$ cat config.mk
export PLATFORM = asap7
export DESIGN_NAME = reset_release_seq
export DESIGN_NICKNAME = d
export VERILOG_FILES = /design/src/rtl/rst_seq_pkg.sv /design/src/rtl/rst_sync_chain.sv /design/src/rtl/reset_release_seq.sv
export SDC_FILE = /design/constraint.sdc
export NUM_CORES = 1
export LEC_CHECK = 0
export ABC_CLOCK_PERIOD_IN_PS = 420
export BUFFER_PORTS_ARGS = -buffer_cell BUFx2_ASAP7_75t_R
export CAP_MARGIN = 20
export CORE_ASPECT_RATIO = 0.8
export CORE_UTILIZATION = 35
export CORNER = TC
export CTS_CLUSTER_DIAMETER = 50
export DETAILED_ROUTE_END_ITERATION = 10
export GPL_ROUTABILITY_DRIVEN = 0
export GPL_TIMING_DRIVEN = 1
export SLEW_MARGIN = 5
export SYNTH_ARGS = -nofsm -noshare
export SYNTH_HDL_FRONTEND = slang
export SYNTH_SLANG_ARGS = --single-unit
$ cat constraint.sdc
# times in ps, capacitances in fF
create_clock -name CLK -period 420 [get_ports CLK]
set_input_delay 105 -clock CLK [delete_from_list [all_inputs] [get_ports CLK]]
set_output_delay 105 -clock CLK [all_outputs]
set_load 2 [all_outputs]
$ cat src/rtl/rst_seq_pkg.sv
// rtl/rst_seq_pkg.sv - shared types, legality limits and defaults for the reset release sequencer
package rst_seq_pkg;

  typedef enum logic [1:0] {
    WAIT_SYNC = 2'd0,
    HOLD      = 2'd1,
    GAP       = 2'd2,
    RUN       = 2'd3
  } rst_state_e;

  localparam int SYNC_STAGES_MIN = 2;
  localparam int SYNC_STAGES_MAX = 4;
  localparam int DEF_SYNC_STAGES = 2;
  localparam int DEF_HOLD_CYCLES = 8;
  localparam int DEF_SEQ_GAP     = 4;
  localparam int DEF_CNT_W       = 8;

  function automatic bit cnt_param_ok(input int value, input int cnt_w);
    return (value >= 1) && (value <= (1 << cnt_w) - 1);
  endfunction

endpackage

$ cat src/rtl/rst_sync_chain.sv
// rtl/rst_sync_chain.sv - async-set flop chain that releases its output synchronously
module rst_sync_chain #(
  parameter int STAGES = 1
) (
  input  logic clk_i,
  input  logic rst_i,
  output logic rst_sync_o
);

  logic [STAGES-1:0] chain_q;

  always_ff @(posedge clk_i or posedge rst_i) begin
    if (rst_i) chain_q <= '1;
    else       chain_q <= chain_q << 1;
  end

  assign rst_sync_o = chain_q[STAGES-1];

endmodule

$ cat src/rtl/reset_release_seq.sv
// rtl/reset_release_seq.sv - async-assert, sequenced sync-release of core and peripheral resets
module reset_release_seq
  import rst_seq_pkg::*;
#(
  parameter int SYNC_STAGES = DEF_SYNC_STAGES,
  parameter int HOLD_CYCLES = DEF_HOLD_CYCLES,
  parameter int SEQ_GAP     = DEF_SEQ_GAP,
  parameter int CNT_W       = DEF_CNT_W
) (
  input  logic CLK,
  input  logic IN_RST,
  input  logic SW_RST_REQ,
  output logic OUT_RST_CORE,
  output logic OUT_RST_PERIPH,
  output logic RST_DONE,
  output logic BUSY
);

  if (SYNC_STAGES < SYNC_STAGES_MIN || SYNC_STAGES > SYNC_STAGES_MAX) begin : g_bad_sync
    $error("reset_release_seq: SYNC_STAGES out of range");
  end
  if (!cnt_param_ok(HOLD_CYCLES, CNT_W)) begin : g_bad_hold
    $error("reset_release_seq: HOLD_CYCLES out of range");
  end
  if (!cnt_param_ok(SEQ_GAP, CNT_W)) begin : g_bad_gap
    $error("reset_release_seq: SEQ_GAP out of range");
  end

  localparam logic [CNT_W-1:0] HOLD_LAST = CNT_W'(HOLD_CYCLES - 1);
  localparam logic [CNT_W-1:0] GAP_LAST  = CNT_W'(SEQ_GAP - 1);

  rst_state_e       state_q, state_d;
  logic [CNT_W-1:0] cnt_q, cnt_d;
  logic             core_q, core_d;
  logic             periph_q, periph_d;
  logic             done_q, done_d;
  logic             busy_q, busy_d;
  logic             sync_rst;

  // The WAIT_SYNC->HOLD transition is the final synchronizer stage, so HOLD
  // is entered exactly at edge SYNC_STAGES.
  rst_sync_chain #(
    .STAGES (SYNC_STAGES - 1)
  ) u_sync (
    .clk_i      (CLK),
    .rst_i      (IN_RST),
    .rst_sync_o (sync_rst)
  );

  always_ff @(posedge CLK or posedge IN_RST) begin
    if (IN_RST) begin
      state_q  <= WAIT_SYNC;
      cnt_q    <= '0;
      core_q   <= 1'b1;
      periph_q <= 1'b1;
      done_q   <= 1'b0;
      busy_q   <= 1'b1;
    end else begin
      state_q  <= state_d;
      cnt_q    <= cnt_d;
      core_q   <= core_d;
      periph_q <= periph_d;
      done_q   <= done_d;
      busy_q   <= busy_d;
    end
  end

  always_comb begin
    state_d = state_q;
    cnt_d   = '0;
    unique case (state_q)
      WAIT_SYNC: if (!sync_rst) state_d = HOLD;
      HOLD: begin
        if (cnt_q == HOLD_LAST) state_d = GAP;
        else                    cnt_d   = cnt_q + 1'b1;
      end
      GAP: begin
        if (cnt_q == GAP_LAST) state_d = RUN;
        else                   cnt_d   = cnt_q + 1'b1;
      end
      RUN: if (SW_RST_REQ) state_d = HOLD;
      default: state_d = WAIT_SYNC;
    endcase
  end

  // Output flops load the value implied by the upcoming state.
  always_comb begin
    core_d   = (state_d == WAIT_SYNC) || (state_d == HOLD);
    periph_d = (state_d != RUN);
    busy_d   = (state_d != RUN);
    done_d   = (state_q == GAP) && (state_d == RUN);
  end

  assign OUT_RST_CORE   = core_q;
  assign OUT_RST_PERIPH = periph_q;
  assign RST_DONE       = done_q;
  assign BUSY           = busy_q;

endmodule
==> results of run 1 <==
final timing paths:
kind	startpoint	to	cells past startpoint
setup reg to reg	cnt_q[0]	cnt_q[7]	4
setup / recovery	cnt_q[0]	cnt_q[7]	4
max in group asynchronous	IN_RST	u_sync.rst_sync_o	2
hold reg to reg	cnt_q[6]	cnt_q[6]	2
min in group asynchronous	IN_RST	RST_DONE	2
hold / removal	cnt_q[6]	cnt_q[6]	2
routing by layer:
| metal | GRT usage [%] | part of all wire (%) | vias up |
|---|---|---|---|
| M3 | 6.544 | 44 | 26 |
| M4 | 1.371 | 9.1 | 5 |
| M5 | 3.012 | 5.6 | 0 |
| M7 | 0 | 0 | - |
| M6 | 0 | 0 | 0 |
| M2 | 8.272 | 41 | 370 |
| M1 | - | - | 257 |
kinds of logic (layout without fill, tap and decap cells):
| kind of cell | Yosys count | count (layout) |
|---|---|---|
| AOI/OAI and AO/OA | 7 | 7 |
| xor gates and xnor gates | 1 | 1 |
| buffers and inverters | 12 | 21 |
| DFF | 14 | 14 |
| other | 2 | 15 |
| and+or+nand+nor | 34 | 34 |
state kept, by name (all words and copies together), names as in the netlist:
signal and cells:
OUT_RST_CORE 1, u_sync.rst_sync_o 1, state_q 2, RST_DONE 1, BUSY 1, cnt_q 8
through the flow:
step	std cells	total power [W]	hold WS (ps)	worst slack, ps	instance area (um^2)
floorplan	83	0.00009388	73.33	180.3	10.57
global placement	122	0.0001009	77.96	176.4	11.93
detailed placement	122	0.0001009	78.12	175.0	11.93
CTS	126	0.0001284	76.86	169.5	12.32
global route	126	0.0001329	79.75	165.3	12.32
finish	126	0.0001278	77.26	169.2	12.32
worst min-delay path, stage by stage (launching register included):
cell and delay (ps):
DFFASRHQNx1 67, NAND2x1 12, AND3x1 15
cells in the mapped netlist:
master	instances
TIEHIx1	1
OR4x1	1
AND5x1	1
NAND2x1	9
AND3x1	7
INVx1	11
DFFASRHQNx1	14
OR2x2	3
OR5x1	1
OA211x2	1
AND2x2	3
OR3x1	3
AND4x1	3
BUFx2	1
NOR2x1	2
AND2x4	1
TIELOx1	1
OA21x2	1
XOR2x2	1
OAI22x1	1
OAI21x1	1
AO21x1	3
power by group:
group,switching (W),total [W],internal (W)
sequential,0.00000972,0.0000523,0.0000425
clock,0.0000126,0.0000278,0.0000153
combinational,0.0000263,0.0000477,0.0000214
total,0.0000486,0.000128,0.0000792
final cells by class:
type | instances | area share, %
sequential | 14 | 43.08
tie | 15 | 5.325
inverter | 11 | 3.905
multi-input combinational | 42 | 32.90
clock buffer | 4 | 3.195
tap | 34 | 8.047
timing repair buffer | 6 | 3.550
==> out/metrics.csv, run 1 <==
metric,value,unit
status,"finished, final reports clean",
hold_class,flip-flop to flip-flop,
fp.dieArea,54.09,um^2
synth_largest_area_cell,DFFASRHQNx1,
ys_seq_area_share,53.06,%
ir_worst_vdd,0.001380,V
drive_gt1_share,21.74,%
rsz0062_at_grt,false,
cts_sinks,14,
fillers,141,
viasPerCell,5.222,
clk_pin_slew_worst_paths,26,ps
relSlewSlack,61.42,%
ys_seq_elements,14,
synth_cell_types,22,
start_util,36.68,%
wl_per_cell,1.135,um
synth-adder-area-share,0,%
grt.total_usage,3.834,%
grt_pass1_vias,591,
rrSetupSlack,169,ps
hold_viol_final,0,
wl_m3,63,um
path_cells,"OR5x1, OR3x1, XOR2x2, AND2x4",
yosys_warnings,1,
slowest_stage,DFFASRHQNx1,
drv_cap,0,
synth-simple-area-share,31.49,%
dr_wl_m4,13,um
fin_skew,3.169,ps
cp_data_arrival_time,277,ps
worst_slew_pin_slew,123.4,ps
fin_crit_sh,59.71,%
worstPathMaxFanout,5,
die_h,6.781,um
drt_pass1_iterations,2,
finalSetupViolCount,0,
ioPinCount,7,
synth_area,10.00,um^2
p_per_area,10380,mW/mm^2
htree_levels,1,
synth-compound-area-share,7.434,%
drt_iter0_drc,34,
routed_wl,143,um
overflow,0,
period_minus_slack,250.8,ps
fin_tns_setup,0,ps
worstPathRequired,447,ps
final_core_util,45.19,%
vias,658,
synth_xor_area_share,1.603,%
cts_tree,built,
clock_latency,43,ps
yosys-top-cells-area,"DFFASRHQNx1 (53%), NAND2x1 (7.9%), AND3x1 (6.1%)",
root_buffer,BUFx2,
mostFrequentLayoutCells,"DFFASRHQNx1 (14), TIEHIx1 (14), INVx1 (11)",
cts_setup_buffers,0,
core_region_area,27.26,um^2
fp.dieW,7.976,um
cp-end-kind,flip-flop,
clockBufferDepth,2,
fmax,3987,MHz
port_buffers,6,
cp-start-kind,flip-flop,
cp.buffers_inverters,0,
rows,17,
n_antenna_cell,0,
cp_slowest_stage_delay,78,ps
slew_violations,0,
ctsHoldBuffers,0,
fin_nets,96,
synth_top_area_share,53.06,%
layout.area.seq,5.307,um^2
grt_pass1_wl,242,um
cts-resized-gates,0,
synth_comb_area_leader,simple AND/OR/NAND/NOR gates,
multiInputGateArea,4.053,um^2
ant_nets,0,
grt_max_degree,15,
numCtsBuffers,3,
p_leak,7.947,nW
synth.avg_cell_area,0.1429,um^2
m2Wirelength,58,um
path_class,flip-flop to flip-flop,
critPathTopFamily,simple AND/OR/NAND/NOR gates,
hpwl,107.2,um
drc,0,
syn2layout_area_growth,23.18,%
synthCells,70,
(Power assumes the default switching activity.)
==> run 2, diff against run 1 <==
ABC_AREA = 1   (was default)
ABC_CLOCK_PERIOD_IN_PS = 240   (was 420)
clock period = 240 ps   (was 420 ps; I/O delays follow)
==> out/metrics.csv, run 2 <==
metric,value,unit,change
dp_cells,133,,was 122
largest_registers,"cnt_q x8, state_q x2",,unchanged
synth.avg_cell_area,0.1518,um^2,was 0.1429 um^2
finalPower,0.0002595,W,was 0.0001278 W
synthCells,75,,was 70
clk_pin_slew_worst_paths,28,ps,was 26 ps
worst_slew_pin_slew,76.44,ps,was 123.4 ps
relSlewSlack,76.11,%,was 61.42%
ant_nets,0,,unchanged
synth_area,11.39,um^2,was 10.00 um^2
clock_latency,43,ps,about the same
ioPinCount,7,,unchanged
drv_cap,0,,unchanged
grt.total_usage,3.678,%,was 3.834%
worstPathRequired,269,ps,was 447 ps
cp-end-kind,flip-flop,,unchanged
vias,640,,was 658
ir_worst_vdd,0.004007,V,was 0.001380 V
ys_seq_area_share,46.61,%,was 53.06%
ys_top_cells_by_count,"DFFASRHQNx1 (14), INVx1 (12), NOR2x1 (7)",,"was DFFASRHQNx1 (14), INVx1 (11), NAND2x1 (9)"
largest_reg_flops,8,,unchanged
synth_cell_types,24,,was 22
fin_tns_setup,0,ps,unchanged
cts_tree,built,,unchanged
drt_iter0_drc,17,,was 34
finalSetupViolCount,0,,unchanged
hold_viol_final,0,,unchanged
grt_pass1_wl,272,um,was 242 um
fin_crit_sh,90.91,%,was 59.71%
routed_wl,151,um,was 143 um
period_minus_slack,218.2,ps,was 250.8 ps
drive_gt1_share,35.64,%,was 21.74%
overflow,0,,unchanged
grt_pass1_vias,594,,was 591
viasPerCell,4.672,,was 5.222
layout_setup_ws,21.83,ps,was 169.2 ps
fmax,4584,MHz,was 3987 MHz
die_h,7.102,um,was 6.781 um
p_per_area,18390,mW/mm^2,was 10380 mW/mm^2
numCtsBuffers,3,,unchanged
r2r_cells,5,,was 4
max_flop_register,cnt_q,,unchanged
synth_top_area_share,46.61,%,was 53.06%
worstPathMaxFanout,5,,unchanged
drt_pass1_iterations,2,,unchanged
path_class,flip-flop to flip-flop,,unchanged
slew_violations,0,,unchanged
synth_largest_area_cell,DFFASRHQNx1,,unchanged
fp.dieW,8.377,um,was 7.976 um
hpwl,126.6,um,was 107.2 um
async_flop_share,100.0,%,unchanged
htree_levels,1,,unchanged
port_buffers,6,,unchanged
root_buffer,BUFx2,,unchanged
cp-start-kind,flip-flop,,unchanged
final.hold.worst_slack,25.60,ps,was 77.26 ps
fp.dieArea,59.49,um^2,was 54.09 um^2
hold_class,input port to asynchronous set/reset pin,,was flip-flop to flip-flop
yosys.cell_count.top_type,DFFASRHQNx1,,unchanged
cp_data_arrival_time,247,ps,was 277 ps
drc,0,,unchanged
cts-resized-gates,0,,unchanged
mostFrequentLayoutCells,"DFFASRHQNx1 (14), TIEHIx1 (14), INVx1 (12)",,"was DFFASRHQNx1 (14), TIEHIx1 (14), INVx1 (11)"
grt_max_degree,9,,was 15
rsz0062_at_grt,false,,unchanged
synthFlopType,DFFASRHQNx1,,unchanged
fin_nets,105,,was 96
clockBufferDepth,2,,unchanged
cts_sinks,14,,unchanged
ctsHoldBuffers,0,,unchanged
p_leak,10.05,nW,was 7.947 nW
n_antenna_cell,0,,unchanged
dp_worst_setup_slack,19.44,ps,was 175.0 ps
cts_setup_buffers,0,,unchanged
syn2layout_area_growth,23.94,%,was 23.18%
layoutNonFillerInstCount,137,,was 126
ys_seq_elements,14,,unchanged
yosys_warnings,1,,unchanged
wl_per_cell,1.102,um,was 1.135 um
rows,18,,was 17
yosys-top-cells-area,"DFFASRHQNx1 (47%), XOR2x2 (5.6%), NOR2x1 (5.4%)",,"was DFFASRHQNx1 (53%), NAND2x1 (7.9%), AND3x1 (6.1%)"
start_util,37.09,%,was 36.68%
status,"finished, final reports clean",,unchanged
core_region_area,30.71,um^2,was 27.26 um^2
fin_skew,4.313,ps,was 3.169 ps
run 2: cell types whose count changed after synthesis, sizes merged, moves of 3 or more:
cell	before	now
AND3	7	1
NOR2	2	10
AOI21	0	3
OAI21	1	4
OR2	3	0
OR3	3	0
AND4	3	0
INV	11	16
XOR2	1	4
run 2: cells by family (layout without fill, tap and decap cells):
family,after synthesis,after routing,share of synthesized area (%)
simple gates,25,25,25.86
buf+inv,17,30,7.554
flops,14,14,46.61
compound gates,12,12,12.16
xor+xnor,5,5,7.042
other cells,2,15,0.7682
run 2: layout make-up:
class / instances / area [um^2]
Fill cell: 140 / 16.59
Sequential cell: 14 / 5.307
Multi-Input combinational cell: 42 / 5.132
Tap cell: 36 / 1.050
Timing Repair Buffer: 10 / 0.7873
Inverter: 16 / 0.7873
Tie cell: 15 / 0.6561
Clock buffer: 4 / 0.3937
run 2: final timing paths:
path                         endpoint  startpoint  slack (ps)
setup / recovery             cnt_q[7]    cnt_q[7]          22
hold / removal             state_q[1]      IN_RST          26
setup reg to reg             cnt_q[7]    cnt_q[7]          22
hold reg to reg              cnt_q[0]    cnt_q[0]          75
max in group asynchronous    RST_DONE      IN_RST         151
min in group CLK           state_q[1]  SW_RST_REQ          46
run 2: critical path, cell delays in order (launching register included):
cell	delay, ps
DFFASRHQNx1	80
NAND2x2	29
NOR3x2	23
AOI21x1	26
NOR2x2	27
AOI21x1	17
run 2: power by group:
part | internal, W | switching, W | total [W] | leakage, nW
Combinational | 0.0000486 | 0.0000688 | 0.000117 | 7.33
Sequential | 0.0000771 | 0.0000153 | 0.0000924 | 2.28
Clock | 0.0000267 | 0.0000229 | 0.0000497 | 0.443
Total | 0.000152 | 0.000107 | 0.000260 | 10.1
run 2: stage by stage:
step	utilization [%]	cell area [um^2]
after global placement	44.68	13.72
after detailed placement	44.68	13.72
after floorplan	-	11.96
after global routing	45.96	14.11
final	45.96	14.11
after CTS	45.96	14.11
run 2: metal layers:
| layer | up-vias | global-route usage, % | wire, um |
|---|---|---|---|
| M4 | 7 | 1.214 | 10 |
| M7 | - | 0 | 0 |
| M1 | 258 | - | - |
| M3 | 27 | 6.037 | 65 |
| M6 | 0 | 0 | 0 |
| M2 | 348 | 9.298 | 69 |
| M5 | 0 | 1.779 | 5 |
==> run 3, diff against run 2 <==
SYNTH_HIERARCHICAL = 1   (was default)
SYNTH_MINIMUM_KEEP_SIZE = 0   (was default)
==> out/metrics.csv, run 3 <==
metric,value,unit,change
status,"finished, final reports clean",,unchanged
fin_skew,3.470,ps,was 4.313 ps
yosys-top-cells-area,"DFFASRHQNx1 (46%), XOR2x2 (5.6%), NOR2x1 (5.3%)",,"was DFFASRHQNx1 (47%), XOR2x2 (5.6%), NOR2x1 (5.4%)"
start_util,37.24,%,was 37.09%
ys_top_cells_by_count,"DFFASRHQNx1 (14), INVx1 (11), NOR2x1 (7)",,"was DFFASRHQNx1 (14), INVx1 (12), NOR2x1 (7)"
ir_worst_vdd,0.004047,V,was 0.004007 V
synth_largest_area_cell,DFFASRHQNx1,,unchanged
drc,0,,unchanged
crit_top_cell,NOR2x2,,was AOI21x1
max_flop_register,cnt_q,,unchanged
cp-start-kind,flip-flop,,unchanged
drt_pass1_iterations,2,,unchanged
worst_slew_pin_slew,57.50,ps,was 76.44 ps
fin_tns_setup,0,ps,unchanged
synth-compound-area-share,12.01,%,was 12.16%
cp_data_arrival_time,247,ps,about the same
clock_latency,43,ps,about the same
synthFlopType,DFFASRHQNx1,,unchanged
p_leak,10.18,nW,was 10.05 nW
largest_registers,"cnt_q x8, state_q x2",,unchanged
largest_reg_flops,8,,unchanged
synth_xor_area_share,6.953,%,was 7.042%
ctsHoldBuffers,0,,unchanged
fin_nets,106,,was 105
slowest_stage,DFFASRHQNx1,,unchanged
grt_max_degree,9,,unchanged
port_buffers,6,,unchanged
drive_gt1_share,37.25,%,was 35.64%
p_per_area,18330,mW/mm^2,was 18390 mW/mm^2
grt_pass1_wl,273,um,was 272 um
synthCells,77,,was 75
syn2layout_area_growth,23.26,%,was 23.94%
synth_comb_area_leader,simple AND/OR/NAND/NOR gates,,unchanged
top_layer,M5,,unchanged
wl_m3,69,um,was 65 um
fin_crit_sh,91.45,%,was 90.91%
rsz0062_at_grt,false,,unchanged
ioPinCount,7,,unchanged
dp_worst_setup_slack,17.65,ps,was 19.44 ps
fmax,4556,MHz,was 4584 MHz
fp.dieArea,60.05,um^2,was 59.49 um^2
cts_tree,built,,unchanged
cp_slowest_stage_delay,75,ps,was 80 ps
drv_cap,0,,unchanged
relSlewSlack,82.03,%,was 76.11%
cts-resized-gates,0,,unchanged
mostFrequentLayoutCells,"DFFASRHQNx1 (14), TIEHIx1 (14), INVx1 (11)",,"was DFFASRHQNx1 (14), TIEHIx1 (14), INVx1 (12)"
worstPathMaxFanout,5,,unchanged
cts_setup_buffers,0,,unchanged
path_class,flip-flop to flip-flop,,unchanged
yosys.cell_count.top_type,DFFASRHQNx1,,unchanged
routed_wl,151,um,unchanged
clk_pin_slew_worst_paths,27,ps,was 28 ps
ant_nets,0,,unchanged
overflow,0,,unchanged
critPathTopFamily,simple AND/OR/NAND/NOR gates,,was flip-flops
numCtsBuffers,3,,unchanged
ys_seq_elements,14,,unchanged
vias,638,,was 640
hold_class,input port to asynchronous set/reset pin,,unchanged
synth_cell_types,24,,unchanged
synth-simple-area-share,25.54,%,was 25.86%
dr_wl_m4,9,um,was 10 um
async_flop_share,100.0,%,unchanged
yosys_warnings,33,,was 1
grt.total_usage,3.794,%,was 3.678%
m2Wirelength,66,um,was 69 um
slew_violations,0,,unchanged
period_minus_slack,219.5,ps,was 218.2 ps
synth_area,11.53,um^2,was 11.39 um^2
hold_viol_final,0,,unchanged
hpwl,125.1,um,was 126.6 um
grt_pass1_vias,652,,was 594
path_cells,"NOR2x2, NAND2x1, NOR3x1, XOR2x2, NOR2x2",,"was NAND2x2, NOR3x2, AOI21x1, NOR2x2, AOI21x1"
worstPathRequired,268,ps,was 269 ps
cp.buffers_inverters,0,,unchanged
synth.avg_cell_area,0.1498,um^2,was 0.1518 um^2
ys_seq_area_share,46.02,%,was 46.61%
rows,18,,unchanged
wl_per_cell,1.094,um,was 1.102 um
n_antenna_cell,0,,unchanged
htree_levels,1,,unchanged
finalSetupViolCount,0,,unchanged
cp-end-kind,flip-flop,,unchanged
viasPerCell,4.623,,was 4.672
core_region_area,30.97,um^2,was 30.71 um^2
layout_setup_ws,20.52,ps,was 21.83 ps
drt_iter0_drc,13,,was 17
die_h,7.134,um,was 7.102 um
cts_sinks,14,,unchanged
clockBufferDepth,2,,unchanged
fp.dieW,8.417,um,was 8.377 um
synth_top_area_share,46.02,%,was 46.61%
root_buffer,BUFx2,,unchanged
synth-adder-area-share,0,%,unchanged
## run 3: cell count changes in the layout (fill, tap and decap cells not counted)
cell   previous run  this run
INVx1            12        11
INVx3             2         4
## run 3: metal layers
layer	global-route usage, %	up-vias
M7	0	-
M6	0	0
M5	1.779	0
M4	2.052	6
M3	7.092	21
M2	7.881	351
M1	-	260
## run 3: stage by stage
stage | utilization, % | power (W) | cells | instance area (um^2) | hold WS, ps
after global placement | 44.63 | 0.0002127 | 134 | 13.82 | 59.24
after floorplan | - | 0.0001991 | 89 | 12.06 | 37.31
final | 45.90 | 0.0002606 | 138 | 14.22 | 7.880
after detailed placement | 44.63 | 0.0002135 | 134 | 13.82 | 60.29
after CTS | 45.90 | 0.0002625 | 138 | 14.22 | 6.972
after global routing | 45.90 | 0.0002717 | 138 | 14.22 | 5.077
## run 3: layout make-up
type,instances,area (um^2)
Timing Repair Buffer,10,0.7873
Multi-Input combinational cell,42,5.132
Tie cell,15,0.6561
Inverter,17,0.8894
Clock buffer,4,0.3937
Tap cell,36,1.050
Fill cell,165,16.75
Sequential cell,14,5.307
## run 3: path summary, 6_finish.rpt
check	from	endpoint	slack, ps	cells after the start
hold reg to reg	cnt_q[0]	cnt_q[0]	75	1
setup / recovery	cnt_q[0]	cnt_q[6]	21	5
setup reg to reg	cnt_q[0]	cnt_q[6]	21	5
max in group asynchronous	IN_RST	cnt_q[3]	155	3
min in group CLK	SW_RST_REQ	state_q[1]	45	3
hold / removal	IN_RST	u_sync/rst_sync_o	8	2
## run 3: kinds of logic after synthesis
group | count (synthesis)
other cells | 3
compound gates | 12
xor+xnor | 5
buf+inv | 18
simple gates | 25
flops | 14
## run 3: worst reg2reg max path, stage by stage (launching register included)
cell	delay (ps)
DFFASRHQNx1	75
NOR2x2	26
NAND2x1	32
NOR3x1	26
XOR2x2	35
NOR2x2	9
## run 3: power breakdown
group          total (W)  switching, W  leakage (nW)  internal [W]
clock network  0.0000498     0.0000231         0.443     0.0000267
logic           0.000119     0.0000699          7.46     0.0000488
registers      0.0000921     0.0000150          2.28     0.0000771
